## src/rtl/key_conditioner.sv

```systemverilog
// key_conditioner: per-button two-flop synchronizer, counter debouncer and
// single-cycle press pulse generator feeding the tug-of-war game core.
module key_conditioner #(
    parameter int unsigned N_KEYS          = 2,
    parameter int unsigned DEBOUNCE_CYCLES = 4,
    parameter bit          ACTIVE_LOW      = 1'b1
) (
    input  logic              clk,
    input  logic              reset_n,
    input  logic [N_KEYS-1:0] key_raw,
    input  logic              freeze,
    output logic [N_KEYS-1:0] held,
    output logic [N_KEYS-1:0] press
);

    // Counter needs to reach DEBOUNCE_CYCLES-1; keep at least one bit.
    localparam int unsigned      CNT_W   = (DEBOUNCE_CYCLES > 1) ? $clog2(DEBOUNCE_CYCLES) : 1;
    localparam logic [CNT_W-1:0] CNT_MAX = CNT_W'(DEBOUNCE_CYCLES - 1);

    logic [N_KEYS-1:0] key_norm_c;
    logic [N_KEYS-1:0] s1;
    logic [N_KEYS-1:0] s2;
    logic [N_KEYS-1:0] stable_q;
    logic [N_KEYS-1:0] stable_d;
    logic [N_KEYS-1:0] press_q;
    logic [N_KEYS-1:0] press_d;
    logic [CNT_W-1:0]  cnt_q [N_KEYS];
    logic [CNT_W-1:0]  cnt_d [N_KEYS];

    // Normalise polarity so that 1 always means pressed.
    assign key_norm_c = key_raw ^ {N_KEYS{ACTIVE_LOW}};

    // Two-flop synchronizer for the asynchronous button levels.
    always_ff @(posedge clk or negedge reset_n) begin
        if (!reset_n) begin
            s1 <= '0;
            s2 <= '0;
        end else begin
            s1 <= key_norm_c;
            s2 <= s1;
        end
    end

    // Debounce decision: count consecutive disagreements, accept at the limit.
    always_comb begin
        stable_d = stable_q;
        press_d  = '0;
        for (int unsigned i = 0; i < N_KEYS; i++) begin
            cnt_d[i] = '0;
            if (s2[i] != stable_q[i]) begin
                if (cnt_q[i] == CNT_MAX) begin
                    stable_d[i] = s2[i];
                    press_d[i]  = s2[i] & ~freeze;
                end else begin
                    cnt_d[i] = cnt_q[i] + CNT_W'(1);
                end
            end
        end
    end

    // Debounce state and output registers.
    always_ff @(posedge clk or negedge reset_n) begin
        if (!reset_n) begin
            stable_q <= '0;
            press_q  <= '0;
            for (int unsigned i = 0; i < N_KEYS; i++) begin
                cnt_q[i] <= '0;
            end
        end else begin
            stable_q <= stable_d;
            press_q  <= press_d;
            for (int unsigned i = 0; i < N_KEYS; i++) begin
                cnt_q[i] <= cnt_d[i];
            end
        end
    end

    assign held  = stable_q;
    assign press = press_q;

endmodule

```

## config.mk

```make
export PLATFORM = ihp-sg13g2
export DESIGN_NAME = key_conditioner
export DESIGN_NICKNAME = d
export VERILOG_FILES = /design/src/rtl/key_conditioner.sv
export SDC_FILE = /design/constraint.sdc
export NUM_CORES = 1
export LEC_CHECK = 0
export BUFFER_PORTS_ARGS = -buffer_cell sg13g2_buf_4
export CAP_MARGIN = 30
export CORE_AREA = 20 20 83 86
export CTS_CLUSTER_DIAMETER = 120
export DETAILED_ROUTE_END_ITERATION = 10
export DIE_AREA = 0 0 103 106
export PLACE_DENSITY = 0.47
export SETUP_SLACK_MARGIN = 0.05
export SLEW_MARGIN = 5
export SYNTH_ARGS = -nofsm -noshare
export SYNTH_HDL_FRONTEND = slang
export SYNTH_SLANG_ARGS = --single-unit
```

## constraint.sdc

```tcl
create_clock -name clk -period 1.55 [get_ports clk]
set_input_delay 0 -clock clk [delete_from_list [all_inputs] [get_ports clk]]
set_output_delay 0 -clock clk [all_outputs]
set_load 0.01 [all_outputs]
```

==> out/qor.csv, run 1 <==
metric,value,unit
outcome,"complete, no violations",
Fin Setup TNS,0,ns
Compound-Gate Fraction of Synth Area,0,
Sink Count,12,
Final min period,0.537,ns
placer congestion estimate,0.473,
pin count of the biggest net entering global routing,8,
Mapped Cells,30,
"CTS clk-pin slew, worst paths",0.06,ns
buffer count from post-CTS setup fixing,0,
Total GRT Usage,0.0145,
CP Capture Type,flop,
first-pass GRT wire length,1550,um
via-per-instance ratio,5.04,
Metal2 Resource Use GR,0.0336,
sequential fraction of the synthesis area,0.757,
final hold vios,0,
Max Cap Viol,0,
"most common cell after layout, fill and taps aside",dfrbpq_1,
xor/xnor cell area share of the yosys netlist,0.0748,
clk buf depth,2,
FMAX,1860,MHz
"commonest non-fill, non-tap cells in the layout","12 x dfrbpq_1, 8 x buf_4, 4 x inv_1, 4 x xnor2_1, 4 x nor2_1",
critical-path cell list,"nand2_2, mux2_1",
critical path buffer and inverter count,0,
"Cell Area, Synth",777,um^2
Detailed Routing Iterations Pass 1,2,
Tap Cells,0,
final worst slack,1.01,ns
global route hottest layer,Metal2,
Netlist cell types,7,
Clock Latency Late Sink,0.16,ns
Final ANT Viol Nets,0,
layout filler cell count,254,
worst-margin pin slew,0.187,ns
Cells after DPL,39,
"Largest stage delay, worst path",0.22,ns
largest family of logic cells by synthesized area,simple AND/OR/NAND/NOR gates,
Finished Cell Area,976,um^2
DP HPWL,696,um
Hold WC Path Type,input pin to async pin,
Synthesized Nets,35,
# DRC,0,
max-fanout violation count,0,
Ports,9,
CTS tree,built,
final core utilization,0.259,
number of buffers created by CTS,3,
Crit Path Max Fanout,3,
core region area,0.00377,mm^2
die area,0.0109,mm^2
Design Power,776,uW
Slew HR,0.926,
Worst setup SP type,flop,
Vias,227,
Setup WS pre-CTS,1.03,ns
mux share of post-synthesis cell area,0.0467,
Final Setup Violations,0,
H-tree lvl count,1,
RSZ-0062 raised after global routing,no,
synthesis-stage register bit count,12,
Crit path required time,1.60,ns
initial core utilization,0.206,
initial antenna violation count,0,
fraction of the mapped netlist area in simple logic gates,0.0935,
max-slew violations,0,
grt Metal3 use,0.0257,
# diodes,0,
area grow syn2layout,25.7,%
final setup skew,0.00195,ns
Pleak,181,nW
yosys synthesis warning count,1,
period utilization,0.346,
syn avg cell area,25.9,um^2
Rows,16,
die extent in y,106,um
share of cells above drive strength 1,0.289,
Routed Wire Length,906,um
CP max stage cell,dfrbpq_1,
worst vdd ir,0.00188,V
"Data arrival, critical path",0.59,ns
clk root buf,buf_2,
die span in x,103,um
Metal4 global-route usage,0,
WHS,0.0310,ns
Starting DRT DRC Count,4,
Crit path max-delay family,flip-flops,
routed length per instance,20.1,um
Power Density,794,mW/mm^2
Placed Area,900,um^2
number of global-route vias before repair,255,
fin cells,45,
Layout Nets,52,
kind of critical path,flop to flop,
PortBufs,8,
gr ovfl total,0,
timing repair:
action / 4_1_cts / 5_1_grt
setup endpoints to repair: 0 / 0
resized for setup: 0 / 0
hold buffers: 3 / 0
hold endpoints to repair: 4 / 0
power breakdown:
| group | switching (mW) | internal (mW) |
|---|---|---|
| sequential | 0.0416 | 0.515 |
| combinational | 0.0421 | 0.0805 |
| clock | 0.0579 | 0.0387 |
| total | 0.142 | 0.634 |
layer usage:
layer | up-vias | routed length, um
Metal3 | 0 | 480
Metal1 | 134 | -
Metal5 | - | 0
Metal4 | 0 | 0
Metal2 | 93 | 426
path summary, 6_finish.rpt:
kind | from | endpoint | slack, ns | depth (start not counted)
min reg2reg | s1[1]$_DFF_PN0_ | s2[1]$_DFF_PN0_ | 0.20 | 0
max in group asynchronous | reset_n | press[0]$_DFF_PN0_ | 1.27 | 2
max reg2reg | cnt_q[0]$_DFF_PN0_ | held[1]$_DFFE_PN0P_ | 1.01 | 2
min in group clk | s1[1]$_DFF_PN0_ | s2[1]$_DFF_PN0_ | 0.20 | 0
min | reset_n | s1[0]$_DFF_PN0_ | 0.03 | 1
max | cnt_q[0]$_DFF_PN0_ | held[1]$_DFFE_PN0P_ | 1.01 | 2
synth_stat cells (all sizes together):
master | count | area [um^2]
dfrbpq | 12 | 588
inv | 4 | 21.8
mux2 | 2 | 36.3
nand2 | 2 | 21.8
nor2 | 4 | 29.0
nor4 | 2 | 21.8
xnor2 | 4 | 58.1
registers in the layout (all words and copies together) (netlist names):
register / flops
cnt_q: 4
held: 2
press: 2
s1: 2
s2: 2
cell type report:
cell class                      count  area, um^2  area share
Inverter                            4        21.8      0.0223
Sequential cell                    12         588       0.602
Clock buffer                        3        27.2      0.0279
Multi-Input combinational cell     14         167       0.171
Timing Repair Buffer               12         172       0.177
kinds of logic after synthesis:
logic type / Yosys count
XOR/XNOR: 4
buffers and inverters: 4
flip-flops: 12
multiplexers: 2
AND/OR/NAND/NOR: 8
Note: power is estimated with default switching activity, not from simulation.
==> inputs of run 2 (changes only) <==
Clock period 1.55 ns to 0.8 ns, I/O delays scaled along.
==> out/qor.csv, run 2 (synthesis gave the netlist of run 1 again) <==
metric,value,unit,change
"commonest non-fill, non-tap cells in the layout","12 x dfrbpq_1, 8 x buf_4, 4 x inv_1, 4 x xnor2_1, 4 x nor2_1",,unchanged
Reg power frac,0.719,,was 0.717
routed length per instance,19.6,um,was 20.1 um
Fin Setup TNS,0,ns,unchanged
Crit path required time,0.82,ns,was 1.60 ns
H-tree lvl count,1,,unchanged
period utilization,0.666,,
PortBufs,8,,unchanged
Rows,16,,unchanged
"Data arrival, critical path",0.56,ns,was 0.59 ns
Reg with most FFs,cnt_q,,unchanged
final setup skew,0.00181,ns,was 0.00195 ns
die extent in y,106,um,unchanged
Vias,228,,was 227
number of global-route vias before repair,261,,was 255
final core utilization,0.259,,unchanged
Final ANT Viol Nets,0,,unchanged
core region area,0.00377,mm^2,unchanged
kind of critical path,input pin to flop,,was flop to flop
r2r startpoint,cnt_q[0]$_DFF_PN0_,,unchanged
# diodes,0,,unchanged
Crit Path Max Fanout,2,,was 3
post-CTS sizing,0,,unchanged
max-slew violations,0,,unchanged
Slew HR,0.949,,was 0.926
share of cells above drive strength 1,0.289,,unchanged
gr ovfl total,0,,unchanged
Switch Pwr,266,uW,was 142 uW
final hold vios,0,,unchanged
area grow syn2layout,25.7,%,unchanged
clk buf depth,2,,unchanged
CP Capture Type,flop,,unchanged
"most common cell after layout, fill and taps aside",dfrbpq_1,,unchanged
max-fanout violation count,0,,unchanged
Ports,9,,unchanged
number of buffers created by CTS,3,,unchanged
Tap Cells,0,,unchanged
Layout Nets,52,,unchanged
layout filler cell count,256,,was 254
RSZ-0062 raised after global routing,no,,unchanged
initial core utilization,0.206,,unchanged
critical path startpoint,freeze,,was cnt_q[0]$_DFF_PN0_
die area,0.0109,mm^2,unchanged
Max Cap Viol,0,,unchanged
DP HPWL,690,um,was 696 um
Setup WS pre-CTS,0.287,ns,was 1.03 ns
Final min period,0.533,ns,
final worst slack,0.267,ns,was 1.01 ns
Clock Latency Late Sink,0.16,ns,about the same
FMAX,1880,MHz,
Worst setup SP type,input pin,,was flop
die span in x,103,um,unchanged
Final Setup Violations,0,,unchanged
placer congestion estimate,0.473,,about the same
Detailed Routing Iterations Pass 1,2,,unchanged
via-per-instance ratio,5.07,,was 5.04
worst-margin pin slew,0.129,ns,was 0.187 ns
Largest register FFs,4,,unchanged
first-pass GRT wire length,1530,um,was 1550 um
WHS,0.0491,ns,was 0.0310 ns
Comb power frac,0.160,,was 0.158
Sink Count,12,,unchanged
initial antenna violation count,0,,unchanged
Setup crit end,press[0]$_DFF_PN0_,,was held[1]$_DFFE_PN0P_
R2R Setup Slk,0.27,ns,was 1.01 ns
"CTS clk-pin slew, worst paths",0.06,ns,about the same
Power Density,1530,mW/mm^2,was 794 mW/mm^2
Total GRT Usage,0.0142,,was 0.0145
clk root buf,buf_2,,unchanged
path depth of the worst reg2reg path,2,,unchanged
Routed Wire Length,881,um,was 906 um
# DRC,0,,unchanged
Clk pwr share,0.120,,was 0.125
pin count of the biggest net entering global routing,9,,was 8
outcome,"complete, no violations",,unchanged
Net Sw Frac,0.178,,was 0.183
CTS tree,built,,unchanged
Internal,1.23,mW,was 634 uW
Reg-to-Reg End,held[1]$_DFFE_PN0P_,,unchanged
Hold WC Path Type,input pin to async pin,,unchanged
Starting DRT DRC Count,9,,was 4
Pleak,180,nW,was 181 nW
worst vdd ir,0.00283,V,was 0.00188 V
run 2: cell counts in the layout (fill, tap and decap cells not counted):
No cell type changed its count.
run 2: critical path, stage by stage:
cell,delay [ns]
dlygate4sd3_1,0.36
buf_4,0.08
nor4_1,0.11
run 2: through the flow:
step | area (um^2) | total power, mW | cells
after floorplan | 777 | 1.21 | 30
after global routing | 976 | 1.57 | 45
after detailed placement | 900 | 1.33 | 39
after CTS | 976 | 1.51 | 45
final | 976 | 1.49 | 45
after global placement | 900 | 1.33 | 39
run 2: layout make-up:
| type | count | area [um^2] | area share |
|---|---|---|---|
| Multi-Input combinational cell | 14 | 167 | 0.171 |
| Sequential cell | 12 | 588 | 0.602 |
| Inverter | 4 | 21.8 | 0.0223 |
| Clock buffer | 3 | 27.2 | 0.0279 |
| Timing Repair Buffer | 12 | 172 | 0.177 |
run 2: worst min path at each step:
stage               depth (start not counted)                 end  slack, ns        from
finish                                      1  cnt_q[3]$_DFF_PN0_       0.05     reset_n
floorplan                                   1     s1[0]$_DFF_PN0_       0.05  key_raw[0]
detailed placement                          2     s1[1]$_DFF_PN0_       0.12  key_raw[1]
CTS                                         1  cnt_q[3]$_DFF_PN0_       0.05     reset_n
global route                                1  cnt_q[3]$_DFF_PN0_       0.04     reset_n
global placement                            2     s1[1]$_DFF_PN0_       0.12  key_raw[1]
run 2: what timing repair did:
action / 4_1_cts / 5_1_grt
setup buffers: 0 / 0
hold buffers: 3 / 0
hold endpoints to repair: 4 / 0
run 2: power by group through the flow:
stage | Combinational (mW) | Clock [mW] | Sequential [mW]
detailed placement | 0.237 | 0 | 1.09
CTS | 0.248 | 0.189 | 1.08
global route | 0.273 | 0.213 | 1.09
finish | 0.240 | 0.180 | 1.08
global placement | 0.240 | 0 | 1.09
floorplan | 0.126 | 0 | 1.09
run 2: routing by layer:
layer	vias to the layer above	GRT usage	routed length (um)
Metal5	-	0	0
Metal3	0	0.0260	477
Metal4	0	0	0
Metal1	135	-	-
Metal2	93	0.0313	404
==> inputs of run 3 (changes only) <==
Settings changed: ABC_AREA set to 1, PLACE_DENSITY 0.47 to 0.48.
==> out/qor.csv, run 3 <==
metric,value,unit,change
outcome,"complete, no violations",,unchanged
Layout Nets,58,,was 52
placer congestion estimate,0.472,,was 0.473
"Largest stage delay, worst path",0.24,ns,was 0.36 ns
Worst setup SP type,flop,,was input pin
Power Density,1490,mW/mm^2,was 1530 mW/mm^2
yosys synthesis warning count,1,,unchanged
Reg with most FFs,cnt_q,,unchanged
Total GRT Usage,0.0169,,was 0.0142
"Data arrival, critical path",0.56,ns,about the same
largest family of logic cells by synthesized area,simple AND/OR/NAND/NOR gates,,unchanged
synthesis-stage register bit count,12,,unchanged
routed length per instance,20.2,um,was 19.6 um
Crit path max-delay family,flip-flops,,was buffers and inverters
Synth top cells by count,"12 x dfrbpq_1, 6 x nand2_1, 4 x inv_1, 4 x nor2_1, 4 x xnor2_1",,"was 12 x dfrbpq_1, 4 x inv_1, 4 x nor2_1, 4 x xnor2_1"
final hold vios,0,,unchanged
die span in x,103,um,unchanged
CTS tree,built,,unchanged
number of buffers created by CTS,3,,unchanged
Reg-to-Reg End,press[1]$_DFF_PN0_,,was held[1]$_DFFE_PN0P_
DP HPWL,782,um,was 690 um
Placed Area,922,um^2,was 900 um^2
core region area,0.00377,mm^2,unchanged
"CTS clk-pin slew, worst paths",0.06,ns,about the same
clk buf depth,2,,unchanged
Rows,16,,unchanged
critical path buffer and inverter count,0,,was 2
RSZ-0062 raised after global routing,no,,unchanged
r2r startpoint,cnt_q[0]$_DFF_PN0_,,unchanged
Starting DRT DRC Count,26,,was 9
dominant synthesized flop cell,dfrbpq_1,,unchanged
clk root buf,buf_2,,unchanged
die extent in y,106,um,unchanged
Detailed Routing Iterations Pass 1,2,,unchanged
kind of critical path,flop to flop,,was input pin to flop
"Cell Area, Synth",798,um^2,was 777 um^2
Vias,249,,was 228
R2R Setup Slk,0.27,ns,about the same
"commonest non-fill, non-tap cells in the layout","12 x dfrbpq_1, 8 x buf_4, 6 x nand2_1",,"was 12 x dfrbpq_1, 8 x buf_4, 4 x inv_1, 4 x xnor2_1, 4 x nor2_1"
Final min period,0.528,ns,was 0.533 ns
xor/xnor cell area share of the yosys netlist,0.0727,,was 0.0748
share of cells above drive strength 1,0.255,,was 0.289
# diodes,0,,unchanged
Synth area leaders,"dfrbpq_1 74%, xnor2_1 7.3%, nand2_1 5.5%, nor2_1 3.6%, inv_1 2.7%",,"was dfrbpq_1 76%, xnor2_1 7.5%, mux2_1 4.7%, nor2_1 3.7%, inv_1 2.8%"
Fin Setup TNS,0,ns,unchanged
die area,0.0109,mm^2,unchanged
CP max stage cell,dfrbpq_1,,was dlygate4sd3_1
Final ANT Viol Nets,0,,unchanged
fraction of the mapped netlist area in simple logic gates,0.164,,was 0.0935
Compound-Gate Fraction of Synth Area,0,,unchanged
Yosys top cell area share,0.736,,was 0.757
max-slew violations,0,,unchanged
buffer count from post-CTS setup fixing,0,,unchanged
Crit Path Max Fanout,4,,was 2
# DRC,0,,unchanged
Final Setup Violations,0,,unchanged
Largest register FFs,4,,unchanged
pin count of the biggest net entering global routing,9,,unchanged
first-pass GRT wire length,1800,um,was 1530 um
path depth of the worst reg2reg path,2,,unchanged
WHS,0.0485,ns,was 0.0491 ns
initial antenna violation count,0,,unchanged
mux share of post-synthesis cell area,0,,was 0.0467
PortBufs,8,,unchanged
H-tree lvl count,1,,unchanged
final setup skew,0.00110,ns,was 0.00181 ns
worst-margin pin slew,0.144,ns,was 0.129 ns
worst vdd ir,0.0108,V,was 0.00283 V
period utilization,0.660,,was 0.666
Hold WC Path Type,input pin to async pin,,unchanged
Clock Latency Late Sink,0.16,ns,about the same
Netlist cell types,8,,was 7
FMAX,1890,MHz,was 1880 MHz
critical-path cell list,"nand2_2, nor3_1",,"was dlygate4sd3_1, buf_4, nor4_1"
"most common cell after layout, fill and taps aside",dfrbpq_1,,unchanged
Max Cap Viol,0,,unchanged
CP Capture Type,flop,,unchanged
sequential fraction of the synthesis area,0.736,,was 0.757
Mapped Cells,36,,was 30
Setup WS pre-CTS,0.289,ns,was 0.287 ns
final core utilization,0.264,,was 0.259
max-fanout violation count,0,,unchanged
final worst slack,0.272,ns,was 0.267 ns
via-per-instance ratio,4.88,,was 5.07
Pleak,178,nW,was 180 nW
Crit path required time,0.83,ns,was 0.82 ns
area grow syn2layout,25.0,%,was 25.7%
Synth area leader,dfrbpq_1,,unchanged
most frequent cell after synthesis,dfrbpq_1,,unchanged
Ports,9,,unchanged
initial core utilization,0.212,,was 0.206
Finished Cell Area,998,um^2,was 976 um^2
gr ovfl total,0,,unchanged
Slew HR,0.943,,was 0.949
Tap Cells,0,,unchanged
syn avg cell area,22.2,um^2,was 25.9 um^2
number of global-route vias before repair,302,,was 261
Synthesized Nets,41,,was 35
Routed Wire Length,1030,um,was 881 um
Sink Count,12,,unchanged
[run 3: cell types whose count changed after synthesis, sizes merged]
| cell | delta |
|---|---|
| nor4 | -2 |
| nand2 | +6 |
| nor3 | +2 |
| mux2 | -2 |
| nand3 | +2 |
[run 3: final cells by class]
| cell class | count | area [um^2] |
|---|---|---|
| clock buffer | 3 | 27.2 |
| multi-input combinational | 20 | 189 |
| timing repair buffer | 12 | 172 |
| inverter | 4 | 21.8 |
| sequential | 12 | 588 |
| fill | 258 | 2780 |
[run 3: per-stage QoR]
stage	power [mW]	std cells
after global placement	1.32	45
after global routing	1.57	51
final	1.49	51
after CTS	1.51	51
after floorplan	1.20	36
after detailed placement	1.32	45
[run 3: kinds of logic (layout without fill, tap and decap cells)]
group | Yosys count | count (layout)
AND/OR/NAND/NOR | 16 | 16
XOR/XNOR | 4 | 4
flip-flops | 12 | 12
buffers and inverters | 4 | 19
[run 3: how the worst max path moves through the flow]
stage                              from                 end  slack (ns)  depth (start not counted)
detailed placement   cnt_q[2]$_DFF_PN0_  press[0]$_DFF_PN0_        0.29                          2
global placement     cnt_q[2]$_DFF_PN0_  press[0]$_DFF_PN0_        0.28                          2
CTS                  cnt_q[0]$_DFF_PN0_  press[1]$_DFF_PN0_        0.27                          2
global route         cnt_q[3]$_DFF_PN0_  press[0]$_DFF_PN0_        0.20                          2
finish               cnt_q[0]$_DFF_PN0_  press[1]$_DFF_PN0_        0.27                          2
floorplan           held[1]$_DFFE_PN0P_  cnt_q[1]$_DFF_PN0_        0.31                          2
[run 3: power by group]
| group | internal, mW | switching, mW | total, mW |
|---|---|---|---|
| registers | 0.990 | 0.0866 | 1.08 |
| logic | 0.136 | 0.0920 | 0.228 |
| clock network | 0.0749 | 0.110 | 0.185 |
[run 3: what timing repair did]
| item | CTS | global route |
|---|---|---|
| hold buffers | 3 | 0 |
| gates resized for setup | 0 | 0 |
| hold endpoints to repair | 4 | 0 |
| setup endpoints to repair | 0 | 0 |
[run 3: per-layer routing]
layer   vias up  wire [um]  GRT usage
Metal5        -          0          0
Metal2       98        496     0.0409
Metal1      151          -          -
Metal3        0        536     0.0283
Metal4        0          0          0
